--- config.mk ---
export PLATFORM = ihp-sg13g2
export DESIGN_NAME = mem_port_scheduler
export DESIGN_NICKNAME = d
export VERILOG_FILES = /design/src/rtl/mem_port_scheduler.sv
export SDC_FILE = /design/constraint.sdc
export NUM_CORES = 1
export LEC_CHECK = 0
export ABC_CLOCK_PERIOD_IN_PS = 1900
export BUFFER_PORTS_ARGS = -buffer_cell sg13g2_buf_2
export CORE_UTILIZATION = 62
export DETAILED_ROUTE_END_ITERATION = 16
export PLACE_DENSITY = 0.95
export SLEW_MARGIN = 10
export SYNTH_ARGS = -nofsm -noshare
export SYNTH_HDL_FRONTEND = slang
export SYNTH_SLANG_ARGS = --single-unit
--- constraint.sdc ---
create_clock -name clk -period 1.9 [get_ports clk]
set_input_delay 0.285 -clock clk [delete_from_list [all_inputs] [get_ports clk]]
set_output_delay 0.285 -clock clk [all_outputs]
set_load 0.05 [all_outputs]
--- src/rtl/mem_port_scheduler.sv ---
// Shares one multicycle memory port between I/D block fills and a posted write buffer; D wins over I.
// Fill reads start the cycle after a miss is seen, delayed by drained writes; stores are refused when full or draining.
module mem_port_scheduler #(
  parameter int ADDR_W      = 16,
  parameter int DATA_W      = 16,
  parameter int WB_DEPTH    = 4,
  parameter int BLOCK_WORDS = 8,
  parameter int MEM_LAT     = 4
) (
  input  logic                           clk,
  input  logic                           rst_n,
  input  logic                           i_miss,
  input  logic [ADDR_W-1:0]              i_miss_addr,
  input  logic                           d_miss,
  input  logic [ADDR_W-1:0]              d_miss_addr,
  output logic                           i_fill_valid,
  output logic                           d_fill_valid,
  output logic [DATA_W-1:0]              fill_data,
  output logic [$clog2(BLOCK_WORDS)-1:0] fill_word,
  output logic                           i_done,
  output logic                           d_done,
  input  logic                           wr_req,
  input  logic [ADDR_W-1:0]              wr_addr,
  input  logic [DATA_W-1:0]              wr_data,
  output logic                           wr_ack,
  output logic                           wb_full,
  output logic                           mem_en,
  output logic                           mem_wr,
  output logic [ADDR_W-1:0]              mem_addr,
  output logic [DATA_W-1:0]              mem_wdata,
  input  logic [DATA_W-1:0]              mem_rdata,
  input  logic                           mem_rvalid,
  output logic                           busy
);

  localparam int WI_W  = $clog2(BLOCK_WORDS);
  localparam int TAG_W = ADDR_W - WI_W - 1;
  localparam int PTR_W = $clog2(WB_DEPTH);
  localparam int CNT_W = PTR_W + 1;
  localparam logic [WI_W-1:0] LAST_WORD = WI_W'(BLOCK_WORDS - 1);

  if (MEM_LAT < 1) begin : g_bad_lat
    $error("MEM_LAT must be at least 1");
  end
  if ((1 << PTR_W) != WB_DEPTH) begin : g_bad_depth
    $error("WB_DEPTH must be a power of two");
  end

  typedef enum logic [2:0] {
    S_IDLE,
    S_DRAIN,
    S_FILL_I,
    S_FILL_D,
    S_WAIT
  } state_t;

  state_t            state_q, state_d;
  logic              owner_q, owner_d;
  logic [TAG_W-1:0]  blk_q, blk_d;
  logic [WI_W-1:0]   iss_q, iss_d;
  logic [WI_W-1:0]   ret_q, ret_d;
  logic [PTR_W-1:0]  head_q, head_d;
  logic [PTR_W-1:0]  tail_q, tail_d;
  logic [CNT_W-1:0]  cnt_q, cnt_d;
  logic [ADDR_W-1:0] wb_addr_q [WB_DEPTH];
  logic [ADDR_W-1:0] wb_addr_d [WB_DEPTH];
  logic [DATA_W-1:0] wb_data_q [WB_DEPTH];
  logic [DATA_W-1:0] wb_data_d [WB_DEPTH];

  logic              push;
  logic              pop;
  logic              wb_hit;
  logic [TAG_W-1:0]  sel_tag;
  logic [PTR_W-1:0]  wb_off [WB_DEPTH];
  logic [WB_DEPTH-1:0] wb_vld;
  logic              unused_addr_bits;

  assign unused_addr_bits = ^{i_miss_addr[WI_W:0], d_miss_addr[WI_W:0]};

  assign busy    = (state_q != S_IDLE);
  assign wb_full = (cnt_q == CNT_W'(WB_DEPTH));
  assign wr_ack  = wr_req & ~wb_full & (state_q != S_DRAIN);
  assign push    = wr_ack;
  assign sel_tag = d_miss ? d_miss_addr[ADDR_W-1:WI_W+1] : i_miss_addr[ADDR_W-1:WI_W+1];

  // An entry is live when its distance from the head is below the occupancy.
  always_comb begin
    wb_hit = 1'b0;
    for (int i = 0; i < WB_DEPTH; i++) begin
      wb_off[i] = PTR_W'(i) - head_q;
      wb_vld[i] = ({1'b0, wb_off[i]} < cnt_q);
      if (wb_vld[i] && (wb_addr_q[i][ADDR_W-1:WI_W+1] == sel_tag)) begin
        wb_hit = 1'b1;
      end
    end
  end

  always_comb begin
    state_d      = state_q;
    owner_d      = owner_q;
    blk_d        = blk_q;
    iss_d        = iss_q;
    ret_d        = ret_q;
    pop          = 1'b0;
    mem_en       = 1'b0;
    mem_wr       = 1'b0;
    mem_addr     = '0;
    mem_wdata    = '0;
    i_fill_valid = 1'b0;
    d_fill_valid = 1'b0;
    fill_data    = '0;
    fill_word    = '0;
    i_done       = 1'b0;
    d_done       = 1'b0;

    case (state_q)
      S_IDLE: begin
        if (d_miss || i_miss) begin
          owner_d = d_miss;
          blk_d   = sel_tag;
          iss_d   = '0;
          ret_d   = '0;
          if (wb_hit) begin
            state_d = S_DRAIN;
          end else begin
            state_d = d_miss ? S_FILL_D : S_FILL_I;
          end
        end else if (cnt_q != '0) begin
          pop = 1'b1;
        end
      end
      S_DRAIN: begin
        pop = (cnt_q != '0);
        if (cnt_q <= CNT_W'(1)) begin
          state_d = owner_q ? S_FILL_D : S_FILL_I;
        end
      end
      S_FILL_I, S_FILL_D: begin
        mem_en   = 1'b1;
        mem_addr = {blk_q, iss_q, 1'b0};
        iss_d    = iss_q + 1'b1;
        if (iss_q == LAST_WORD) begin
          state_d = S_WAIT;
        end
      end
      default: ;
    endcase

    // Returns are only meaningful while a fill is outstanding; anything else is stale.
    if ((state_q == S_FILL_I || state_q == S_FILL_D || state_q == S_WAIT) && mem_rvalid) begin
      i_fill_valid = ~owner_q;
      d_fill_valid = owner_q;
      fill_data    = mem_rdata;
      fill_word    = ret_q;
      ret_d        = ret_q + 1'b1;
      if (ret_q == LAST_WORD) begin
        i_done  = ~owner_q;
        d_done  = owner_q;
        state_d = S_IDLE;
      end
    end

    if (pop) begin
      mem_en    = 1'b1;
      mem_wr    = 1'b1;
      mem_addr  = wb_addr_q[head_q];
      mem_wdata = wb_data_q[head_q];
    end
  end

  always_comb begin
    wb_addr_d = wb_addr_q;
    wb_data_d = wb_data_q;
    if (push) begin
      wb_addr_d[tail_q] = wr_addr;
      wb_data_d[tail_q] = wr_data;
    end
    head_d = head_q + PTR_W'(pop);
    tail_d = tail_q + PTR_W'(push);
    cnt_d  = cnt_q + CNT_W'(push) - CNT_W'(pop);
  end

  always_ff @(posedge clk or negedge rst_n) begin
    if (!rst_n) begin
      state_q <= S_IDLE;
      owner_q <= 1'b0;
      blk_q   <= '0;
      iss_q   <= '0;
      ret_q   <= '0;
      head_q  <= '0;
      tail_q  <= '0;
      cnt_q   <= '0;
      for (int i = 0; i < WB_DEPTH; i++) begin
        wb_addr_q[i] <= '0;
        wb_data_q[i] <= '0;
      end
    end else begin
      state_q   <= state_d;
      owner_q   <= owner_d;
      blk_q     <= blk_d;
      iss_q     <= iss_d;
      ret_q     <= ret_d;
      head_q    <= head_d;
      tail_q    <= tail_d;
      cnt_q     <= cnt_d;
      wb_addr_q <= wb_addr_d;
      wb_data_q <= wb_data_d;
    end
  end

endmodule
# After elaboration in Yosys (flattened, before gate mapping)
# Index checks and enable logic that the tools add are counted.
# word_totals
ff_bits	157
input_bits	86
output_inout_bits	60
wordCells	117
# classes
addsub	10
order_cmp	8
n_eq_ne	13
muxes	45
n_bitwise	6
n_reduce_logical	19
# ops
op	count
2-to-1 mux 16 bit	9
bitwise mux 64 bit	2
binary-select mux 16 bit (select 2 bit)	2
== test 12 bit	4
demux 16 bit (select 2 bit)	1
2-to-1 mux 3 bit	9
2-to-1 mux 1 bit	17
== test 3 bit (second input constant)	4
less-than comparator 2 x 3 -> 1 bit	4
2-to-1 mux 12 bit	1
one-hot mux 3 bit (3 select lines)	1
adder 3 x 1 -> 3 bit (second input constant)	2
== test 3 x 2 -> 1 bit (second input constant)	2
greater-or-equal comparator 3 bit (second input constant)	2
logical AND 1 bit	6
inverter 2 -> 3 bit	2
one-hot mux 3 bit (2 select lines)	1
AND reduction 2 bit	3
nonzero test 2 bit	3
nonzero test 3 bit	2
adder 2 x 1 -> 2 bit	2
subtractor 1 x 2 -> 2 bit (first input constant)	2
subtractor 2 bit (first input constant)	2
adder 3 x 1 -> 3 bit	1
13 further kinds	17

# Logic depth before layout (Yosys ltp)
# Gate-level depths: netlist (run 1).
# logic_depth
ltp_word	12
ltp_mapped	10
depth_no_buf	8

# Least setup slack after synthesis (run 1)
# OpenSTA, ideal clock, no wires.
# synth_timing
kind	input-to-output
start	input port d_miss
end	output port mem_addr[0]
arrival_ps	1309
required_ps	1615
setup_slack_ps	306
cell_stages	9
path_buffers	5
cell_sequence	buf_16 > buf_16 > nor2_1 > o21ai_1 > buf_2 > nor2_1 > buf_2 > buf_2 > and2_1
# synth_between
elab_chain_len	4
# synth_lines
item	line	source
start, declared	14	input logic d_miss,
logical OR 1 bit	118	if (d_miss || i_miss) begin
2-to-1 mux 1 bit	118	
one-hot mux 1 bit (2 select lines)	116	case (state_q)
2-to-1 mux 16 bit	163	if (pop) begin
end, declared	29	output logic [ADDR_W-1:0] mem_addr,
# No other way between the ends.

# Worst setup path after layout (run 1)
# layout_timing
start	register head_q[1]
end	output port mem_wdata[15]
# layout_between
elab_chain_len	5
# layout_lines
item	line	source
start, declared	62	logic [PTR_W-1:0] head_q, head_d;
start signal, assigned	190	head_q <= '0;
start signal, assigned	203	head_q <= head_d;
inverter 2 -> 3 bit (not written as such)	167	mem_wdata = wb_data_q[head_q];
binary-select mux 16 bit (select 2 bit)	167	
2-to-1 mux 16 bit (not written as such) (2 in a row)	167	
2-to-1 mux 16 bit	163	
end, declared	30	output logic [DATA_W-1:0] mem_wdata,
# No other way between the ends. The select of a mux whose other input is x is not followed.

==> metrics.cfg, run 1 <==
[route]
wirelength_mm=32.1
vias=6122
vias_per_cell=7.10
initialDrtViolationCount=505
drtPass1Iterations=5
ant_nets=0
routedWlPerCell_um=37.3
post-route-drc-count=0

[die]
taps=0
rows=40
start_util_pct=64.1
coreArea_sq_um=23500
die_y_um=191
die_x_um=191
die_area_sq_um=36400
io_pins=146

[cts]
clkLatencyLatePin_ns=0.37
cts_hold_buf=0
cts_sinks=157
htreeDepth=5
clk_pin_slew_ns=0.03
cts_buffers=49
clock-root-buffer=buf_8
clock_path_buffers=3
tritoncts=built

[logic_synthesis]
ys_seq_area_share_pct=51.1
yosys.cell_types.count=34
synth.avg_cell_area_sq_um=23.4
yosysWarnings=1
syn_inst=643
synth_area_sq_um=15100
synth_nets=729
synth-seq-cells=157

[sta]
hold_violations=0
rsz0062_at_grt=no
finalCritPeriodShare_pct=95.0
fin_ws_ns=0.0953
drv_fanout=1
drv_slew=0
relSlewSlack_pct=85.1
tightest_slew_ns=0.375
skew_ns=0.00533
max_freq_mhz=554
whs_ns=0.127
setup_viol=0
fin_crit_ns=1.80

[setup_path]
cp_max_fo=8
startpoint_type=register
required_ns=1.62
end_kind=output port
worstPathArrival_ns=1.52
path_class=register to output port

[run]
drv_cap=0

[status]
violations=max-fanout violations
status=finished with violations

[cells_and_area]
fin_nets=947
drive_gt1_share_pct=28.5
syn2layout_area_growth_pct=18.0
layout_commonest_cell=dfrbpq_1
diodes=0
final_cell_mix=dfrbpq_1, buf_2, mux2_1, buf_1, xnor2_1
fillCellCount=811

[global_route]
grt_pass1_vias=6399
grt_usage_pct=11.9
grt_antenna_before_repair=0
grt_overflow=0
grt_pass1_wl_mm=48.8
grt_max_degree=17

[placed_design]
gp_congestion=0.532
io_buffers=137
place_ws_ns=0.127
dp_hpwl_mm=22.7

[worst_hold_path]
hold_class=input port to register

[power]
leakage_nw=536
vdd_drop_max_mv=6.37
powerDensity_nw_per_um2=755

## repair_timing
| item | 4_1_cts | 5_1_grt |
|---|---|---|
| setup buffers | 1 | 2 |
| resized for setup | 6 | 14 |
| setup endpoints to repair | 20 | 39 |
| gates cloned | 0 | 0 |
| pin swaps | 1 | 2 |
## cells by family after synthesis
logic type | share of synthesized area [%]
buf+inv | 6.60
flops | 51.1
simple gates | 7.17
xor+xnor | 5.11
mux | 26.6
compound gates | 3.51
## critical path: stages (launching register included)
cell      delay (ns)
dfrbpq_1        0.26
buf_4           0.20
buf_4           0.19
mux4_1          0.26
and2_1          0.09
buf_2           0.14
## through the flow
stage	power [mW]	utilization [%]	cells	cell area, sq um	TNS (ns)
final	13.4	75.6	862	17800	0
after global routing	13.9	75.6	862	17800	0
after CTS	13.4	75.3	860	17700	-0.0128
after detailed placement	9.64	68.8	807	16200	0
after global placement	9.42	68.8	807	16200	0
after floorplan	9.00	-	643	15100	0
## cell type report
cell class | instances | area (sq um) | area share [%]
inverters | 26 | 151 | 0.847
repair buffers | 224 | 2020 | 11.4
flip-flops and latches | 157 | 7690 | 43.3
multi-input cells | 403 | 6390 | 36.0
clock inverters | 3 | 16.3 | 0.0918
clock buffers | 49 | 1500 | 8.46
## worst paths after layout
kind                              startpoint             to  slack, ns  cells after the start
max in group asynchronous              rst_n  wb_data_q[28]       1.02                      4
worst min register to register  wb_data_q[2]   wb_data_q[2]       0.32                      1
min in group asynchronous              rst_n       blk_q[6]       0.30                      2
worst max register to register      cnt_q[0]   wb_data_q[6]       0.18                      7
worst min-delay path              wr_data[0]  wb_data_q[16]       0.13                      2
worst max-delay path               head_q[1]  mem_wdata[15]        0.1                      5
## cells in the mapped netlist
library cell  count  area, sq um
xor2_1            1         14.5
nor3_1            6         54.4
buf_4            13          189
nor2b_2           2         25.4
nand2_2           2         21.8
nor2_1           20          145
and2_1           37          336
nand3b_1          1         12.7
nand2_1           9         65.3
nor2_2            3         32.7
mux4_1           32         1220
buf_8            14          330
buf_16            2         90.7
a21o_1            3         38.1
o21ai_1          14          127
or2_1             1         9.07
dfrbpq_1        157         7690
a22oi_1          18          195
a21oi_1          17          154
mux2_2           13          259
buf_1            10         72.6
nor2b_1           2         18.1
buf_2            18          163
xnor2_1          52          755
nand3_1           9         81.6
inv_1            24          131
a221oi_1          1         14.5
mux2_1          139         2520
nand2b_1          4         36.3
nand4_1          11          120
and3_1            1         12.7
inv_2             1         7.26
nor4_2            5          109
inv_4             1         10.9
## flip-flops by register name, indices dropped and copies added (netlist names)
register / count
wb_addr_q: 64
iss_q: 3
tail_q: 2
ret_q: 3
blk_q: 12
wb_data_q: 64
cnt_q: 3
head_q: 2
owner_q: 1
state_q: 3
## power breakdown
part           total (mW)  internal (mW)  switching (mW)
logic                2.58           1.58            1.01
registers            7.18           6.43           0.750
clock network        3.65           2.50            1.15
total                13.4           10.5            2.91
## metal layers
layer	GRT usage [%]	wire length, um	vias up
Metal5	0	0	-
Metal1	-	-	2883
Metal3	17.3	13500	291
Metal4	1.14	1990	0
Metal2	30.7	16700	2948
Power figures use the tool's default switching activity.
==> run 2: changes to the inputs <==
--- a/config.mk
+++ b/config.mk
@@ -5,6 +5,7 @@
 export SDC_FILE = /design/constraint.sdc
 export NUM_CORES = 1
 export LEC_CHECK = 0
+export ABC_AREA = 1
 export ABC_CLOCK_PERIOD_IN_PS = 1900
 export BUFFER_PORTS_ARGS = -buffer_cell sg13g2_buf_2
 export CORE_UTILIZATION = 62
==> metrics.cfg, run 2 <==
[placed_design]
dp_hpwl_mm=26.0
dpl_cell_area_sq_um=17000
io_buffers=137
placedCellCount=1250
gp_congestion=0.485

[cells_and_area]
diodes=0
reg.largest.list=wb_addr_q (64), wb_data_q (64), blk_q (12)
drive_gt1_share_pct=21.6
final_cell_mix=nand2_1, o21ai_1, dfrbpq_1, buf_2, buf_1
register_area_sq_um=7700
final_cells=1327
fillCellCount=886
syn2layout_area_growth_pct=22.0
design_area_sq_um=19100
multi_input_area_sq_um=6670
layout_commonest_cell=nand2_1
fin_nets=1412

[route]
wirelength_mm=37.3
post-route-drc-count=0
metal4WireLength_mm=3.55
routed.top_layer=Metal5
wirelength_metal2_mm=18.1
ant_nets=0
wl_metal3_mm=15.7
vias_per_cell=6.42
routedWlPerCell_um=28.1
drtPass1Iterations=4
initialDrtViolationCount=659
vias=8516

[logic_synthesis]
yosysTopAreaCell=dfrbpq_1
ys.flop_type=dfrbpq_1
yosysWarnings=1
synthTopCellsByCount=nand2_1, o21ai_1, dfrbpq_1, inv_1, nor2_1
ys_seq_area_share_pct=49.2
synth_area_sq_um=15600
synth_nets=1144
synth_top_area_share_pct=49.2
synth_top_cells_by_area=dfrbpq_1, nand2_1, o21ai_1
syn_inst=1058
synth-seq-cells=157
yosys.cell_types.count=30
synth.avg_cell_area_sq_um=14.8
yosysMostFrequentCell=nand2_1

[power]
leakage_nw=526
p_int_mw=9.79
powerDensity_nw_per_um2=679
power_mw=12.9
combPwrFrac_pct=18.9
power_frac_clock_pct=28.0
switching_share_pct=24.4
vdd_drop_max_mv=14.5
p_seq_share_pct=53.2
net-switching-power_mw=3.16

[cts]
clkLatencyLatePin_ns=0.38
tritoncts=built
clk_pin_slew_ns=0.03
clock_path_buffers=3
cts_sinks=157
cts_buffers=49
htreeDepth=5
cts_hold_buf=0
clock-root-buffer=buf_8

[sta]
skew_ns=0.0146
max_freq_mhz=529
tightest_slew_ns=0.435
fin_crit_ns=1.89
rsz0062_at_grt=yes
hold_violations=0
drv_fanout=1
relSlewSlack_pct=82.6
setup_viol=0
finalCritPeriodShare_pct=99.4
drv_slew=0

[global_route]
grt_usage_pct=13.0
grt_antenna_before_repair=0
grt_overflow=0
grt_pass1_wl_mm=56.4
grt_max_degree=17
grt_pass1_vias=8145

[setup_path]
required_ns=1.62
end_kind=output port
crit_slowest_cell=dfrbpq_2
max_stage_delay_ns=0.20
worstPathArrival_ns=1.60
cp_max_fo=7
startpoint_type=register
cp.buffers_inverters=4
cp_top_family=buffers and inverters
path_class=register to output port
path_cells=nor3_2, nand3_1, buf_2, nand2_2, nand2_2, buf_8, buf_16, a21o_1, o21ai_1, buf_4
cpMostUsedCell=nand2_2

[die]
taps=0
die_y_um=194
start_util_pct=63.7
io_pins=146
die_x_um=194
die_area_sq_um=37500
rows=41
coreArea_sq_um=24500

[worst_hold_path]
hold_class=input port to register

[status]
violations=max-fanout violations
status=finished with violations

[run]
drv_cap=0

[run 2: cell count changes after synthesis, sizes merged, moves of 42 or more]
cell / change
nor2: +52
mux2: -152
nand2: +235
o21ai: +150
nand2b: +42
inv: +69
a21oi: +47
[run 2: layout make-up]
class | count | share of cell area, %
multi-input cells | 747 | 35.0
inverters | 95 | 2.91
flip-flops and latches | 157 | 40.4
repair buffers | 276 | 13.7
clock buffers | 49 | 7.89
clock inverters | 3 | 0.0856
[run 2: timing repair]
action                     4_1_cts  5_1_grt
setup endpoints to repair       22       38
setup buffers                   21       10
resized for setup               24       42
pin swaps                        4        5
[run 2: final timing paths]
path,startpoint,slack [ns],to,depth (start not counted)
max,state_q[0],0.01,mem_addr[11],10
min,wr_data[11],0.15,wb_data_q[27],3
max reg2reg,state_q[0],0.13,iss_q[2],18
min reg2reg,wb_data_q[15],0.29,wb_data_q[15],2
max in group asynchronous,rst_n,1.14,wb_addr_q[58],4
min in group asynchronous,rst_n,0.35,wb_data_q[35],2
[run 2: through the flow]
step / util [%] / setup slack [ns] / TNS, ns / hold slack, ns
floorplan: - / 0.516 / 0 / 0.265
global placement: 69.3 / 0.227 / 0 / 0.274
detailed placement: 69.3 / 0.222 / 0 / 0.278
CTS: 76.6 / -0.0139 / -0.0536 / 0.117
global route: 77.7 / -0.0870 / -0.794 / 0.117
finish: 77.7 / 0.0105 / 0 / 0.148
[run 2: cells by family after synthesis]
group	count (synthesis)	share of synthesized area, %
AOI/OAI and AO/OA	279	17.1
xor gates and xnor gates	23	2.14
buffers and inverters	154	8.35
DFF	157	49.2
and+or+nand+nor	445	23.2
[run 2: power by group through the flow]
stage / Clock, mW / Combinational [mW] / Sequential [mW]
detailed placement: 0 / 2.29 / 6.85
CTS: 3.61 / 2.36 / 6.85
floorplan: 0 / 1.87 / 6.65
global placement: 0 / 2.16 / 6.82
finish: 3.62 / 2.44 / 6.88
global route: 3.77 / 2.69 / 6.96
[run 2: worst min-delay path, cell delays in order]
cell and delay [ns]:
buf_2 0.06, inv_1 0.07, o21ai_1 0.07
[run 2: layer usage]
metal | global-route usage, % | up-vias
Metal5 | 0 | -
Metal4 | 1.38 | 8
Metal3 | 19.0 | 556
Metal2 | 33.3 | 3825
Metal1 | - | 4127
==> run 3: changes to the inputs <==
--- a/config.mk
+++ b/config.mk
@@ -7,11 +7,11 @@
 export LEC_CHECK = 0
 export ABC_AREA = 1
 export ABC_CLOCK_PERIOD_IN_PS = 1900
-export BUFFER_PORTS_ARGS = -buffer_cell sg13g2_buf_2
-export CORE_UTILIZATION = 62
+export CORE_UTILIZATION = 48
 export DETAILED_ROUTE_END_ITERATION = 16
-export PLACE_DENSITY = 0.95
-export SLEW_MARGIN = 10
+export DONT_BUFFER_PORTS = 1
+export PLACE_DENSITY = 0.76
+export SLEW_MARGIN = 20
 export SYNTH_ARGS = -nofsm -noshare
 export SYNTH_HDL_FRONTEND = slang
 export SYNTH_SLANG_ARGS = --single-unit
==> metrics.cfg, run 3 (synthesized netlist as in run 2, its figures left out) <==
[status]
status=finished with violations
violations=max-fanout violations

[die]
die_y_um=215
taps=0
die_x_um=215
io_pins=146
coreArea_sq_um=32000
die_area_sq_um=46400
start_util_pct=48.9
rows=47

[sta]
fin_ws_ns=0.0585
tightest_slew_ns=0.280
drv_fanout=1
hold_violations=0
setup_viol=0
finalCritPeriodShare_pct=96.9
relSlewSlack_pct=88.9
max_freq_mhz=543
rsz0062_at_grt=yes
fin_crit_ns=1.84
setup_tns_ns=0
skew_ns=0.00570
drv_slew=0

[cells_and_area]
diodes=0
final_cells=1219
syn2layout_area_growth_pct=16.6
reg.largest.list=wb_addr_q (64), wb_data_q (64), blk_q (12)
final_cell_mix=nand2_1, o21ai_1, dfrbpq_1, buf_1, inv_1
design_area_sq_um=18200
drive_gt1_share_pct=14.3
layout_commonest_cell=nand2_1
fin_nets=1304

[global_route]
grt_overflow=0
grt_antenna_before_repair=0
grt_usage_pct=9.67
grt_max_degree=158
grt_pass1_vias=7563
grt_pass1_wl_mm=52.1

[worst_hold_path]
hold_class=input port to asynchronous set/reset pin

[route]
wirelength_mm=34.3
post-route-drc-count=0
drtPass1Iterations=4
vias=7687
routedWlPerCell_um=28.1
ant_nets=0
initialDrtViolationCount=505
vias_per_cell=6.31

[setup_path]
r2r_start=state_q[2]
max_stage_delay_ns=0.20
path_class=register to output port
worstReg2RegEnd=wb_addr_q[34]
worstPathArrival_ns=1.56
reg2reg_slack_ns=0.27
startpoint_type=register
r2r_cells=11
cp_max_fo=8
crit_slowest_cell=dfrbpq_2
cpMostUsedCell=nand2_2
path_cells=nor3_2, nand3_1, nand2_2, nand2_2, buf_8, a21o_1, o21ai_1, buf_4
end_kind=output port
required_ns=1.62

[cts]
htreeDepth=5
cts_sinks=157
cts_hold_buf=0
tritoncts=built
clock-root-buffer=buf_8
clkLatencyLatePin_ns=0.37
cts_buffers=49
clk_pin_slew_ns=0.03
clock_path_buffers=3

[run]
drv_cap=0

[power]
leakage_nw=984
powerDensity_nw_per_um2=697
vdd_drop_max_mv=15.7

[placed_design]
dpl_cell_area_sq_um=16400
place_ws_ns=0.269
io_buffers=0
dp_hpwl_mm=24.9
placedCellCount=1154
gp_congestion=0.507

==> run 3: cell count changes in the layout (fill, tap and decap cells not counted), sizes merged <==
cell  before  now
buf      325  217
==> run 3: layer usage <==
metal	track usage, %	routed length (um)	vias to the layer above
Metal1	-	-	3892
Metal4	0.0476	1230	2
Metal3	15.5	15500	213
Metal2	24.0	17500	3580
Metal5	0	1	-
==> run 3: how the worst max path moves through the flow <==
stage                     from       endpoint  slack (ns)  cells past startpoint
floorplan           state_q[2]    mem_addr[0]        0.52                      7
global placement     head_q[1]  mem_wdata[11]        0.31                      7
detailed placement   head_q[1]  mem_wdata[14]        0.27                      7
CTS                  head_q[0]   mem_addr[10]       0.003                      8
global route        state_q[1]    mem_addr[3]       -0.05                      8
finish              state_q[1]    mem_addr[3]        0.06                      8
==> run 3: what timing repair did <==
| action | CTS | global route |
|---|---|---|
| setup buffers | 2 | 11 |
| setup endpoints to repair | 22 | 51 |
| pin swaps | 1 | 4 |
| gates resized for setup | 12 | 29 |
==> run 3: stage by stage <==
stage	hold slack (ns)	utilization [%]	total power, mW
global route	0.0653	57.0	13.2
finish	0.0577	57.0	12.7
CTS	0.0642	56.3	12.7
detailed placement	0.280	51.4	8.99
global placement	0.275	51.4	8.86
floorplan	0.265	-	8.51
==> run 3: critical path: cells and delay by family, from the launching register on <==
| family | cells | cell delay, ns |
|---|---|---|
| compound gates | 2 | 0.20 |
| buf+inv | 2 | 0.31 |
| flops | 1 | 0.20 |
| simple gates | 4 | 0.48 |
==> run 3: area by class of cell <==
cell class / instances / area [sq um]
fill: 1746 / 13800
sequential: 157 / 7700
multi-input combinational: 747 / 6650
timing repair buffer: 168 / 1790
clock buffer: 49 / 1500
inverter: 95 / 553
clock inverter: 3 / 16.3
==> run 3: power by group <==
part	internal (mW)	switching [mW]
sequential	6.26	0.585
clock	2.50	1.13
combinational	0.952	1.26
